$ cat src/rtl/sram_fifo_ctrl.sv
// -----------------------------------------------------------------------------
// sram_fifo_ctrl
//
// Synchronous FIFO controller sitting directly upstream of a 1r1w SRAM wrapper
// (32x8, dual-bank). It accepts a valid/ready byte stream, writes it into the
// SRAM, reads it back in order and presents a valid/ready stream downstream.
// The one-cycle SRAM read latency is absorbed by a small output stage made of
// the read currently in flight plus a 2-entry holding buffer, so both sides
// sustain one word per cycle. Total capacity is RAM_DEPTH + 2 entries.
//
// Optional feature (compile-time macro SRAM_FIFO_WATERMARK_EN):
//   adds parameter AFULL_THRESH and outputs almost_full / overflow.
//
// Ports:
//   clk           clock for the controller and the SRAM
//   rst           synchronous reset, active-high
//   in_valid      upstream data valid
//   in_ready      space available in the SRAM (registered state only)
//   in_data       upstream data
//   out_valid     head of FIFO is valid
//   out_ready     downstream accepts the head
//   out_data      head data (holds its last value while empty)
//   mem_wen       SRAM write enable
//   mem_wpointer  SRAM write address
//   mem_wdata     SRAM write data
//   mem_ren       SRAM read enable
//   mem_rpointer  SRAM read address
//   mem_rdata     SRAM read data, valid one cycle after mem_ren
//   count         total entries held (SRAM + in-flight read + buffer)
//   almost_full   (macro only) registered, 1 when count >= AFULL_THRESH
//   overflow      (macro only) sticky, set by in_valid while in_ready=0
// -----------------------------------------------------------------------------
module sram_fifo_ctrl #(
  parameter int DATA_WIDTH   = 8,
  parameter int RAM_DEPTH    = 32,
  parameter int ADDR_WIDTH   = $clog2(RAM_DEPTH),
  parameter int CNT_WIDTH    = $clog2(RAM_DEPTH + 3)
`ifdef SRAM_FIFO_WATERMARK_EN
  ,
  parameter int AFULL_THRESH = RAM_DEPTH - 4
`endif
) (
  input  logic                  clk,
  input  logic                  rst,
  input  logic                  in_valid,
  output logic                  in_ready,
  input  logic [DATA_WIDTH-1:0] in_data,
  output logic                  out_valid,
  input  logic                  out_ready,
  output logic [DATA_WIDTH-1:0] out_data,
  output logic                  mem_wen,
  output logic [ADDR_WIDTH-1:0] mem_wpointer,
  output logic [DATA_WIDTH-1:0] mem_wdata,
  output logic                  mem_ren,
  output logic [ADDR_WIDTH-1:0] mem_rpointer,
  input  logic [DATA_WIDTH-1:0] mem_rdata,
  output logic [CNT_WIDTH-1:0]  count
`ifdef SRAM_FIFO_WATERMARK_EN
  ,
  output logic                  almost_full,
  output logic                  overflow
`endif
);

  // Pointers carry one extra wrap bit so full and empty are distinguishable.
  localparam logic [ADDR_WIDTH:0] DEPTH_PTR = (ADDR_WIDTH + 1)'(RAM_DEPTH);

  logic [ADDR_WIDTH:0]  wptr_reg, wptr_next;
  logic [ADDR_WIDTH:0]  rptr_reg, rptr_next;
  logic [ADDR_WIDTH:0]  mem_count;
  logic                 inflight_reg;
  logic [1:0]           buf_occ_reg, buf_occ_next;
  logic [DATA_WIDTH-1:0] buf_data_reg  [2];
  logic [DATA_WIDTH-1:0] buf_data_next [2];

  logic       wr_fire;
  logic       rd_fire;
  logic       pop;
  logic [1:0] stage_occ;   // buffered words + word returning this cycle
  logic [1:0] after_pop;   // output-stage occupancy once this cycle's pop is taken

  // ---------------------------------------------------------------------------
  // Write side, read issue and output stage
  // ---------------------------------------------------------------------------
  always_comb begin
    mem_count = wptr_reg - rptr_reg;

    // Depends only on registered pointers: a pop this cycle never frees space
    // for a write in the same cycle.
    in_ready  = (mem_count != DEPTH_PTR);
    wr_fire   = in_valid & in_ready;

    mem_wen      = wr_fire;
    mem_wpointer = wptr_reg[ADDR_WIDTH-1:0];
    mem_wdata    = in_data;

    // The word returning from the SRAM is logically the tail of the output
    // stage. When the buffer is empty it is presented at the head directly,
    // which gives the two-cycle write-to-output latency.
    out_valid = (buf_occ_reg != 2'd0) | inflight_reg;
    if ((buf_occ_reg == 2'd0) && inflight_reg) begin
      out_data = mem_rdata;
    end else begin
      out_data = buf_data_reg[0];
    end

    pop       = out_valid & out_ready;
    stage_occ = buf_occ_reg + {1'b0, inflight_reg};
    after_pop = stage_occ - {1'b0, pop};

    // Only issue a read if its data is guaranteed a buffer slot next cycle.
    // Registered mem_count means the word written this cycle is never the one
    // being read, so there is no same-address collision.
    rd_fire      = (mem_count != '0) && (after_pop < 2'd2);
    mem_ren      = rd_fire;
    mem_rpointer = rptr_reg[ADDR_WIDTH-1:0];

    wptr_next    = wptr_reg + {{ADDR_WIDTH{1'b0}}, wr_fire};
    rptr_next    = rptr_reg + {{ADDR_WIDTH{1'b0}}, rd_fire};

    // Whatever is left in the output stage after the pop (including a
    // returning word that was not consumed) lands in the buffer.
    buf_occ_next = after_pop;

    buf_data_next[0] = buf_data_reg[0];
    buf_data_next[1] = buf_data_reg[1];
    case (buf_occ_reg)
      2'd0: begin
        // Capture the returning word even if it was popped straight through,
        // so out_data keeps showing the last delivered value while empty.
        if (inflight_reg) begin
          buf_data_next[0] = mem_rdata;
        end
      end
      2'd1: begin
        if (pop) begin
          if (inflight_reg) begin
            buf_data_next[0] = mem_rdata;
          end
        end else if (inflight_reg) begin
          buf_data_next[1] = mem_rdata;
        end
      end
      default: begin
        // Buffer full implies no read in flight; a pop just shifts.
        if (pop) begin
          buf_data_next[0] = buf_data_reg[1];
        end
      end
    endcase

    count = CNT_WIDTH'(mem_count) + CNT_WIDTH'(inflight_reg) + CNT_WIDTH'(buf_occ_reg);
  end

  // ---------------------------------------------------------------------------
  // State registers. Reset drops any read in flight: clearing inflight_reg
  // makes the next mem_rdata beat irrelevant.
  // ---------------------------------------------------------------------------
  always_ff @(posedge clk) begin
    if (rst) begin
      wptr_reg     <= '0;
      rptr_reg     <= '0;
      inflight_reg <= 1'b0;
      buf_occ_reg  <= 2'd0;
    end else begin
      wptr_reg     <= wptr_next;
      rptr_reg     <= rptr_next;
      inflight_reg <= rd_fire;
      buf_occ_reg  <= buf_occ_next;
    end
  end

  generate
    for (genvar gi = 0; gi < 2; gi++) begin : g_buf
      always_ff @(posedge clk) begin
        if (rst) begin
          buf_data_reg[gi] <= '0;
        end else begin
          buf_data_reg[gi] <= buf_data_next[gi];
        end
      end
    end
  endgenerate

`ifdef SRAM_FIFO_WATERMARK_EN
  // ---------------------------------------------------------------------------
  // Watermark / overflow flags. almost_full is registered from the next-state
  // occupancy so it lines up with count in the same cycle.
  // ---------------------------------------------------------------------------
  logic [ADDR_WIDTH:0]  mem_count_next;
  logic [CNT_WIDTH-1:0] count_next;
  logic                 almost_full_reg;
  logic                 overflow_reg;

  always_comb begin
    mem_count_next = wptr_next - rptr_next;
    count_next     = CNT_WIDTH'(mem_count_next) + CNT_WIDTH'(rd_fire) + CNT_WIDTH'(after_pop);
  end

  always_ff @(posedge clk) begin
    if (rst) begin
      almost_full_reg <= 1'b0;
      overflow_reg    <= 1'b0;
    end else begin
      almost_full_reg <= (count_next >= CNT_WIDTH'(AFULL_THRESH));
      overflow_reg    <= overflow_reg | (in_valid & ~in_ready);
    end
  end

  assign almost_full = almost_full_reg;
  assign overflow    = overflow_reg;
`endif

endmodule

$ cat config.mk
export PLATFORM = asap7
export DESIGN_NAME = sram_fifo_ctrl
export DESIGN_NICKNAME = d
export VERILOG_FILES = /design/src/rtl/sram_fifo_ctrl.sv
export SDC_FILE = /design/constraint.sdc
export NUM_CORES = 1
export LEC_CHECK = 0
export ABC_AREA = 1
export BUFFER_PORTS_ARGS = -buffer_cell BUFx2_ASAP7_75t_R
export CORE_ASPECT_RATIO = 0.75
export CORE_MARGIN = 3
export CORE_UTILIZATION = 40
export CORNER = BC
export DETAILED_ROUTE_END_ITERATION = 10
export HOLD_SLACK_MARGIN = 12.0
export PLACE_DENSITY_LB_ADDON = 0.1
export SLEW_MARGIN = 20
export SYNTH_ARGS = -nofsm -noshare
export SYNTH_HDL_FRONTEND = slang
export SYNTH_SLANG_ARGS = --single-unit
export TNS_END_PERCENT = 30
$ cat constraint.sdc
# times in ps, capacitances in fF
create_clock -name clk -period 680 [get_ports clk]
set_input_delay 136 -clock clk [delete_from_list [all_inputs] [get_ports clk]]
set_output_delay 136 -clock clk [all_outputs]
set_load 10 [all_outputs]
-- After elaboration in Yosys (flattened, before gate mapping)
Memory sizes are Yosys's and may differ from the RTL's.
Cells that the tools add are included.
- equality and inequality tests: 2
- add/subtract/negate cells: 7
- reductions and logical operators: 5
- multiplexer cells: 13
- $lt $le $gt $ge: 1
- bitwise logic cells: 5
- operators with widths (kind ; count):
    two-way mux 8 bit ; 9
    adder 6 x 1 -> 6 bit ; 3
    one-hot mux 8 bit (2 select lines) ; 1
    adder 6 x 2 -> 6 bit ; 1
    != test 6 bit (second input constant) ; 1
    nonzero test 6 bit ; 1
    subtractor 6 bit ; 1
    two-way mux 1 bit ; 3
    OR 1 bit ; 3
    adder 2 x 1 -> 2 bit ; 1
    AND 1 bit ; 2
    == test 2 x 1 -> 1 bit (second input constant) ; 1
    logical AND 1 bit ; 2
    logical NOT 2 bit ; 1
    < comparator 2 bit (second input constant) ; 1
    nonzero test 2 bit ; 1
    subtractor 2 x 1 -> 2 bit ; 1
- bits in writable memories: 16
- memories: 1
- flip-flop bits (word level): 15
- input port bits: 20
- memory list (memory ; words ; bits a word ; read ports ; clocked after memory_dff ; write ports ; line ; text):
    buf_data_reg ; 2 ; 8 ; 2 ; 0 ; 2 ; 73 ; logic [DATA_WIDTH-1:0] buf_data_reg [2];

-- Longest topological paths before layout
Gate-level depths: netlist of run 1.
- depth in word-level cells: 7
- depth in mapped cells: 13
- gate-level depth less buffers: 13

-- Least setup slack after synthesis of run 1
OpenSTA, ideal clock, no wires.
- kind: input to output
- start point: input out_ready
- end point: output mem_ren
- path buffers: 0
- cell stages on the path: 6
- setup slack: 281.9 ps
- arrival: 262.1 ps
- cells stage by stage: NAND2x1 > AO21x1 > XOR2x2 > XNOR2x2 > INVx1 > AOI21x1
- word-level cells in the longest chain between the ends: 4
- RTL lines (what ; line ; text):
    start, declared ; 49 ; input logic out_ready,
    AND 1 bit ; 107 ; pop = out_valid & out_ready;
    subtractor 2 x 1 -> 2 bit ; 109 ; after_pop = stage_occ - {1'b0, pop};
    < comparator 2 bit ; 114 ; rd_fire = (mem_count != '0) && (after_pop < 2'd2);
    logical AND 1 bit ; 114 ;
    end, declared ; 54 ; output logic mem_ren,
Every way passes these cells.

-- Final worst setup path of run 1
- start point: register wptr_reg[0]
- end point: output count[5]
- word-level cells in the longest chain between the ends: 3
- RTL lines (what ; line ; text):
    start, declared ; 68 ; logic [ADDR_WIDTH:0] wptr_reg, wptr_next;
    start signal, assigned ; 166 ; wptr_reg <= wptr_next;
    subtractor 6 bit ; 86 ; mem_count = wptr_reg - rptr_reg;
    adder 6 x 1 -> 6 bit ; 152 ; count = CNT_WIDTH'(mem_count) + CNT_WIDTH'(inflight_reg) + CNT_WIDTH'(buf_occ_reg);
    adder 6 x 2 -> 6 bit ; 152 ;
    end, declared ; 57 ; output logic [CNT_WIDTH-1:0] count
Every way passes these cells.

==> results of run 1 <==
[path summary, 6_finish.rpt]
check                startpoint            endpoint  slack [ps]  cells past startpoint
max                 wptr_reg[0]            count[5]         227                      9
min reg2reg  buf_data_reg[0][0]  buf_data_reg[0][0]          52                      2
max reg2reg      buf_occ_reg[1]         rptr_reg[1]         394                      8
min          buf_data_reg[0][0]  buf_data_reg[0][0]          52                      2
[through the flow]
stage / util, % / total power, uW
6_report: 45.8 / 604
5_1_grt: 45.8 / 629
4_1_cts: 45.8 / 612
3_5_place_dp: 44.9 / 566
3_3_place_gp: 44.9 / 565
2_1_floorplan: - / 509
[critical path, stage by stage, from the launching register on]
cell	delay (ps)
DFFHQNx1	60
INVx6	14
NOR2x2	13
FAx1	56
FAx1	36
NOR2x1	19
AND2x2	20
NAND2x1	9
XOR2x2	24
BUFx2	25
[power by group]
part           leakage (uW)  switching [uW]  internal [uW]  total [uW]
combinational        0.0181             285            146         431
sequential          0.00505            26.2           99.6         126
clock              0.000533            24.3           23.5        47.8
[cell usage after synthesis, types with 2 or more instances]
cell type,count
AND3x2,2
XOR2x2,10
INVx2,7
OR3x1,2
NOR2x1,23
BUFx6f,3
NAND2x1,42
OAI21x1,7
FAx1,3
NOR3x1,2
NAND3x1,5
AO21x1,12
OA211x2,16
NAND2x2,7
OR2x2,2
XOR2x1,2
XNOR2x2,4
AND3x1,4
AND2x4,3
OA21x2,10
DFFHQNx1,31
INVx1,44
NOR2x2,5
AOI21x1,12
BUFx2,28
[layer usage]
metal / share of wire, % / track usage, % / wire (um) / vias up
M4: 8.6 / 1.78 / 55 / 39
M1: - / - / - / 904
M5: 6.4 / 1.41 / 41 / 0
M7: 0 / 0 / 0 / -
M2: 46 / 8.06 / 293 / 1110
M6: 0 / 0 / 0 / 0
M3: 39 / 5.41 / 247 / 60
[layout by cell type, fill, tap and decap left out, types with 5 or more instances in the layout]
master,synthesis,final
OAI21x1,7,7
NAND2x1,42,42
NOR2x1,23,23
INVx1,44,44
INVx2,7,7
AO21x1,12,12
NAND2x2,7,7
NAND3x1,5,5
OA211x2,16,16
XOR2x2,10,10
BUFx2,28,46
OA21x2,10,10
DFFHQNx1,31,31
NOR2x2,5,5
AOI21x1,12,12
[layout make-up]
| class | instances | area, um^2 | area share [%] |
|---|---|---|---|
| multi-input combinational | 176 | 19.6 | 53.6 |
| sequential | 31 | 9.04 | 24.7 |
| timing repair buffer | 39 | 2.84 | 7.76 |
| inverter | 55 | 2.76 | 7.52 |
| tap | 56 | 1.63 | 4.46 |
| clock buffer | 8 | 0.744 | 2.03 |
[kinds of logic after synthesis]
kind of cell / count (synthesis) / share of synthesized area [%]
AO/OA/AOI/OAI: 58 / 18.5
XOR/XNOR: 16 / 7.61
adder cells (fa/ha/maj): 4 / 2.18
AND/OR/NAND/NOR: 98 / 29.3
flip-flops: 31 / 26.5
buffers and inverters: 88 / 15.9
==> out/metrics.cfg, run 1 <==
[run_status]
status = complete, no violations

[cells_and_area]
nets = 331
antenna_cells = 0
syn2layout_area_growth_pct = 7.44
largest_reg_flops = 16
fill_cells = 465
fin_area_um2 = 36.6
drive_gt1_share_pct = 38.5
instances_no_fill = 365

[hold_path]
hp-class = flip-flop to flip-flop

[floorplanning]
start_util_pct = 42.6
die_w_um = 16.7
io_pins = 56
core_um2 = 80.0
rows = 28
dieHeight_um = 14.0
die_area_um2 = 233

[timing]
report.final.hold_viol_count = 0
tns_ps = 0
period_share_pct = 66.6
fin_skew_ps = 3.03
rsz0062_at_grt = false
maxSlewViolCount = 0
min_period_ps = 453
final.setup.worst_slack_ps = 227
max_clock_freq_mhz = 2210
tightest_slew_ps = 135
timing.hold.ws_ps = 52.1
setup_viol = 0
slew_headroom_pct = 57.8

[place]
dp_slack_ps = 248
dpl.cell_count = 357
gp_congestion = 0.514
placed_cell_area_um2 = 35.9
dpl.hpwl_um = 526
io_buffers = 39

[logic_synthesis]
post-synth-top-area-cell = DFFHQNx1
synth_area_um2 = 34.1
yosysTopAreaCellShare_pct = 26.5
yosys-top-cells-area = DFFHQNx1 27%, NAND2x1 11%, BUFx2 6.0%
syn_area_per_cell_um2 = 0.116
synth_warnings = 1
synth_cell_types = 34
synth.yosys.seq_area_share_pct = 26.5
syn-instance-count = 295
syn_nets = 318
synthFlopType = DFFHQNx1
synth_seq_cells = 31
synthArstFlopShare_pct = 0

[global_route]
overflow = 0
grt_pass1_wl_um = 1010
grt_use_total_pct = 3.39
grt_max_degree = 24
grt_pass1_vias = 2021

[clock_tree]
cts_tree = done
root_buffer = BUFx2
ctsHtreeMaxLevel = 2
post_cts_resized = 0
cts_buffer_depth = 2
postCtsSetupBuffers = 0
cts_hold_buf = 0
clkTransAtPathRegs_ps = 23
clock_sinks = 31
clock_latency_ps = 37
cts_buffers = 5

[critical_path]
worstSetupStartpointType = flip-flop
critical_path.max_fanout = 4
worstSetupPathType = flip-flop to primary output
crit_arrival_ps = 317
critPathRequiredTime_ps = 544
worstSetupEndpointType = primary output

[power_and_ir_drop]
power_density_mw_per_mm2 = 16500
power.leakage_uw = 0.0237
ir_drop_mv = 8.09

[drt]
post_drt_wl_per_cell_um = 1.75
vias = 2113
routed_via_density = 5.79
dr.pass1.iters = 3
ant_nets = 0
drc = 0
drt-total-wl_um = 638
drtIter0Drc = 31

[run]
max_cap_violations = 0

No activity file was read; power rests on OpenSTA's default activity.
==> run 2, diff against run 1 <==
==> constraint.sdc (replaced) <==
# times in ps, capacitances in fF
create_clock -name clk -period 430 [get_ports clk]
set_input_delay 86 -clock clk [delete_from_list [all_inputs] [get_ports clk]]
set_output_delay 86 -clock clk [all_outputs]
set_load 10 [all_outputs]
==> out/metrics.cfg, run 2 (same netlist as run 1, synthesis figures left out) <==
[power_and_ir_drop]
p_comb_share_pct = 72.2  ; +0.9 points
p_total_uw = 954  ; +58%
power.leakage_uw = 0.0238  ; +0.47%
p_sw_share_pct = 55.4  ; -0.11 points
ir_drop_mv = 16.1  ; +99%
power_density_mw_per_mm2 = 26000  ; +57%
seqPwrFrac_pct = 20.1  ; -0.7 points
internal_power_uw = 426  ; +58%
p_switching_uw = 529  ; +58%
clkPwrFrac_pct = 7.8  ; about the same

[timing]
tightest_slew_ps = 111  ; -24.3 ps
maxSlewViolCount = 0  ; unchanged
max_clock_freq_mhz = 2500
min_period_ps = 400
report.final.hold_viol_count = 0  ; unchanged
timing.hold.ws_ps = 51.9  ; -0.210 ps
setup_viol = 0  ; unchanged
rsz0062_at_grt = false
slew_headroom_pct = 65.4  ; +7.6 points
period_share_pct = 93.1
tns_ps = 0  ; unchanged
fin_skew_ps = 3.65  ; +0.621 ps

[critical_path]
r2r_start = wptr_reg[0]
r2r_slack_ps = 152  ; -242 ps
worstReg2RegEnd = rptr_reg[3]
worstSetupPathType = flip-flop to primary output
cp-startpoint = wptr_reg[0]
crit_slowest_cell = DFFHQNx1
critPathCapture = count[5]
worst-path-buf-inv = 2  ; unchanged
worstSetupStartpointType = flip-flop
critPathRequiredTime_ps = 344  ; -200 ps
cpPeakStageDelay_ps = 60  ; about the same
path_cells = INVx6, NOR2x2, FAx1, FAx1, NOR2x1, AND2x2, NAND2x1, XOR2x2, BUFx2
critical_path.max_fanout = 4  ; unchanged
crit_arrival_ps = 314  ; -2 ps
path_common_cell = FAx1
crit_cells = 9  ; unchanged
crit_family = adder cells
rr_worst_depth = 13  ; +5
worstSetupEndpointType = primary output

[drt]
drtIter0Drc = 45  ; +45%
ant_nets = 0  ; unchanged
drc = 0  ; unchanged
vias = 2118  ; +0.24%
routed_via_density = 5.79  ; about the same
drt-total-wl_um = 644  ; +0.94%
dr.pass1.iters = 3  ; unchanged
post_drt_wl_per_cell_um = 1.76  ; +0.66%

[global_route]
grt_pass1_wl_um = 990  ; -2.1%
grt_use_total_pct = 3.36  ; -0.032 points
grt_max_degree = 24  ; unchanged
overflow = 0  ; unchanged
grt_pass1_vias = 1967  ; -2.7%

[clock_tree]
postCtsSetupBuffers = 0  ; unchanged
cts_tree = done
cts_buffer_depth = 2  ; unchanged
root_buffer = BUFx2
cts_buffers = 5  ; unchanged
clock_sinks = 31  ; unchanged
clkTransAtPathRegs_ps = 22  ; about the same
ctsHtreeMaxLevel = 2  ; unchanged
clock_latency_ps = 37  ; about the same
post_cts_resized = 0  ; unchanged
cts_hold_buf = 0  ; unchanged

[cells_and_area]
drive_gt1_share_pct = 38.7  ; +0.20 points
syn2layout_area_growth_pct = 7.69
antenna_cells = 0  ; unchanged
final_util_pct = 45.9  ; +0.11 points
instances_no_fill = 366  ; +0.27%
fill_cells = 442  ; -4.9%
largest_reg_flops = 16  ; unchanged
layout_common_cells = 46 x BUFx2, 44 x INVx1, 42 x NAND2x1, 31 x DFFHQNx1, 23 x NOR2x1
final_common_cell = BUFx2
nets = 332  ; +0.30%

[run]
max_cap_violations = 0  ; unchanged

[floorplanning]
io_pins = 56  ; unchanged
rows = 28  ; unchanged
die_w_um = 16.7  ; unchanged
die_area_um2 = 233  ; unchanged
start_util_pct = 42.6  ; unchanged
dieHeight_um = 14.0  ; unchanged
core_um2 = 80.0  ; unchanged

[run_status]
status = complete, no violations

[hold_path]
hp-class = flip-flop to flip-flop

[place]
io_buffers = 39  ; unchanged
dpl.cell_count = 358  ; +0.28%
gp_congestion = 0.513  ; -0.21%
dpl.hpwl_um = 536  ; +1.9%

==> run 2: per-layer routing <==
layer  vias to the layer above  GRT usage [%]  wire (um)
M1                         907              -          -
M2                        1098           7.97        307
M3                          71           5.31        240
M4                          42           1.91         58
M5                           0           1.32         37
M6                           0              0          0
M7                           -              0          0
==> run 2: how the worst min path moves through the flow <==
stage                             from                 end  slack, ps  cells after the start
finish              buf_data_reg[0][0]  buf_data_reg[0][0]         52                      2
global route        buf_data_reg[0][5]  buf_data_reg[0][5]         53                      2
CTS                 buf_data_reg[0][0]  buf_data_reg[0][0]         52                      2
detailed placement  buf_data_reg[0][4]  buf_data_reg[0][4]         52                      2
global placement    buf_data_reg[0][1]  buf_data_reg[0][1]         51                      2
floorplan                  rptr_reg[2]         rptr_reg[2]         48                      2
==> run 2: area by class of cell <==
cell class | instances | area [um^2] | share of cell area (%)
well taps | 56 | 1.63 | 4.45
multi-input cells | 176 | 19.6 | 53.4
clock buffers | 8 | 0.744 | 2.02
flip-flops and latches | 31 | 9.04 | 24.6
repair buffers | 40 | 2.93 | 7.98
inverters | 55 | 2.76 | 7.50
==> run 2: metrics by stage <==
step                setup WS [ps]  instance area [um^2]
finish                       29.8                  36.7
CTS                          26.2                  36.7
detailed placement           71.1                  36.0
floorplan                    95.1                  34.1
global placement             72.0                  36.0
global route                 14.3                  36.7
==> run 2: power groups by stage <==
stage	logic [uW]	registers [uW]	clock network, uW
2_1_floorplan	625	180	0
3_3_place_gp	698	196	0
3_5_place_dp	699	197	0
4_1_cts	700	192	75.8
5_1_grt	722	194	79.2
6_report	689	191	74.2
==> run 2: tightest hold or removal path, cell delays in order (launching register included) <==
cell and delay (ps):
DFFHQNx1 37, INVx1 7, OA211x2 21
==> run 3, diff against run 2 <==
--- a/config.mk
+++ b/config.mk
@@ -5,11 +5,12 @@
 export SDC_FILE = /design/constraint.sdc
 export NUM_CORES = 1
 export LEC_CHECK = 0
-export ABC_AREA = 1
 export BUFFER_PORTS_ARGS = -buffer_cell BUFx2_ASAP7_75t_R
+export CELL_PAD_IN_SITES_DETAIL_PLACEMENT = 1
+export CELL_PAD_IN_SITES_GLOBAL_PLACEMENT = 1
 export CORE_ASPECT_RATIO = 0.75
 export CORE_MARGIN = 3
-export CORE_UTILIZATION = 40
+export CORE_UTILIZATION = 30
 export CORNER = BC
 export DETAILED_ROUTE_END_ITERATION = 10
 export HOLD_SLACK_MARGIN = 12.0
==> out/metrics.cfg, run 3 <==
[clock_tree]
clkTransAtPathRegs_ps = 15  ; -7 ps
cts_buffer_depth = 2  ; unchanged
post_cts_resized = 0  ; unchanged
clock_latency_ps = 41  ; +3 ps
root_buffer = BUFx4
clock_sinks = 31  ; unchanged
ctsHtreeMaxLevel = 2  ; unchanged
cts_hold_buf = 0  ; unchanged
cts_buffers = 5  ; unchanged
cts_tree = done
postCtsSetupBuffers = 0  ; unchanged

[critical_path]
worstSetupEndpointType = primary output
r2r_start = rptr_reg[0]
path_cells = INVx3, AND2x2, FAx1, XNOR2x2, XNOR2x2, NAND3x1, NOR3x1, AO21x1, INVx1, BUFx2
crit_arrival_ps = 316  ; +2 ps
critical_path.max_fanout = 8  ; +4
worstSetupStartpointType = flip-flop
crit_slowest_cell = DFFHQNx1
cp-startpoint = rptr_reg[0]
worstSetupPathType = flip-flop to primary output
critPathRequiredTime_ps = 344  ; about the same
cpPeakStageDelay_ps = 55  ; -5 ps
path_common_cell = XNOR2x2

[logic_synthesis]
post-synth-top-area-cell = DFFHQNx1
syn-instance-count = 255  ; -14%
syn_area_per_cell_um2 = 0.123  ; +6.4%
synthFlopType = DFFHQNx1
synth_cell_types = 36  ; +5.9%
synth_area_um2 = 31.4  ; -8.0%
yosysMostFrequentCell = BUFx2
synthTopCellsByCount = 36 x BUFx2, 31 x DFFHQNx1, 26 x AO21x1
yosysTopAreaCellShare_pct = 28.8  ; +2.3 points
synth.yosys.seq_area_share_pct = 28.8  ; +2.3 points
synth_seq_cells = 31  ; unchanged
syn_nets = 278  ; -13%
synthArstFlopShare_pct = 0  ; unchanged
synth_warnings = 1  ; unchanged
yosys-top-cells-area = DFFHQNx1 29%, OA211x2 8.9%, BUFx2 8.4%

[drt]
drt-m2-wl_um = 329  ; +7.2%
drt-total-wl_um = 716  ; +11%
drc = 0  ; unchanged
wl_m3_um = 291  ; +21%
routed_via_density = 6.52  ; +13%
drtIter0Drc = 54  ; +20%
dr_wl_m4_um = 56  ; -3.4%
vias = 2106  ; -0.57%
post_drt_wl_per_cell_um = 2.22  ; +26%
dr.pass1.iters = 3  ; unchanged
ant_nets = 0  ; unchanged

[timing]
period_share_pct = 93.6  ; +0.52 points
setup_viol = 0  ; unchanged
slew_headroom_pct = 59.5  ; -5.8 points
max_clock_freq_mhz = 2480  ; -0.56%
maxSlewViolCount = 0  ; unchanged
fin_skew_ps = 2.12  ; -1.53 ps
report.final.hold_viol_count = 0  ; unchanged
min_period_ps = 402  ; +2.26 ps
rsz0062_at_grt = false
tns_ps = 0  ; unchanged
tightest_slew_ps = 129  ; +18.7 ps

[global_route]
overflow = 0  ; unchanged
grt_max_degree = 30  ; +25%
grt_use_total_pct = 3.31  ; -0.052 points
grt_pass1_wl_um = 1100  ; +11%
grt_pass1_vias = 1958  ; -0.46%

[cells_and_area]
largest_reg_flops = 16  ; unchanged
antenna_cells = 0  ; unchanged
layout_common_cells = 41 x BUFx2, 31 x DFFHQNx1, 26 x AO21x1, 24 x OA211x2, 22 x NAND2x1
drive_gt1_share_pct = 41.4  ; +2.7 points
syn2layout_area_growth_pct = 6.60
nets = 283  ; -15%
fill_cells = 584  ; +32%
final_common_cell = BUFx2

[place]
io_buffers = 39  ; unchanged
dpl.hpwl_um = 559  ; +4.3%
gp_congestion = 0.514  ; +0.29%

[floorplanning]
die_area_um2 = 265  ; +13%
start_util_pct = 31.8  ; -11 points
core_um2 = 98.5  ; +23%
die_w_um = 17.8  ; +6.9%
rows = 31  ; +11%
io_pins = 56  ; unchanged
dieHeight_um = 14.9  ; +6.1%

[power_and_ir_drop]
power_density_mw_per_mm2 = 22300  ; -14%
p_total_uw = 745  ; -22%
ir_drop_mv = 5.36  ; -67%
power.leakage_uw = 0.0207  ; -13%

[hold_path]
hold_start = rptr_reg[5]
hp-class = flip-flop to flip-flop

[run_status]
status = complete, no violations

[run]
max_cap_violations = 0  ; unchanged

## run 3: final cells by class
type / count / area, um^2 / share of cell area (%)
multi-input cells: 162 / 17.7 / 52.8
flip-flops and latches: 31 / 9.04 / 27.0
repair buffers: 40 / 2.93 / 8.76
well taps: 62 / 1.81 / 5.41
inverters: 20 / 1.12 / 3.36
clock buffers: 8 / 0.889 / 2.66
## run 3: worst max-delay path, delay by kind of cell (launching register included)
family                     cells  cell delay, ps
AOI/OAI and AO/OA              1              36
xor gates and xnor gates       2              58
and+or+nand+nor                3              50
adders and majority gates      1              23
DFF                            1              55
buffers and inverters          3              51
## run 3: through the flow
step / cell area, um^2 / util [%] / cells / hold slack [ps] / setup slack [ps]
after floorplan: 31.4 / - / 255 / 48.5 / 92.5
after global placement: 32.6 / 33.0 / 315 / 51.1 / 75.0
after detailed placement: 32.6 / 33.0 / 315 / 51.0 / 72.6
after CTS: 33.4 / 33.9 / 323 / 52.1 / 25.6
after global routing: 33.4 / 33.9 / 323 / 54.1 / 16.2
final: 33.4 / 33.9 / 323 / 51.4 / 27.5
## run 3: worst paths after layout
check,end,slack [ps],cells after the start
setup / recovery,mem_ren,28,10
hold / removal,rptr_reg[5],51,2
setup reg to reg,rptr_reg[0],146,10
hold reg to reg,rptr_reg[5],51,2
## run 3: cell families after synthesis
family	share of synthesized area (%)
AOI/OAI and AO/OA	22.8
xor gates and xnor gates	8.74
adders and majority gates	2.79
buffers and inverters	14.9
DFF	28.8
and+or+nand+nor	21.9
## run 3: metal layers
| layer | up-vias | share of wire, % | global-route usage, % |
|---|---|---|---|
| M1 | 834 | - | - |
| M2 | 1127 | 46 | 7.95 |
| M3 | 100 | 41 | 5.30 |
| M4 | 45 | 7.8 | 1.82 |
| M5 | 0 | 5.4 | 1.19 |
| M6 | 0 | 0 | 0 |
| M7 | - | 0 | 0 |
## run 3: report_power, final
group / switching [uW] / total (uW) / internal, uW
sequential: 32.3 / 173 / 141
clock: 38.2 / 87.5 / 49.3
combinational: 307 / 485 / 178
total: 377 / 745 / 368
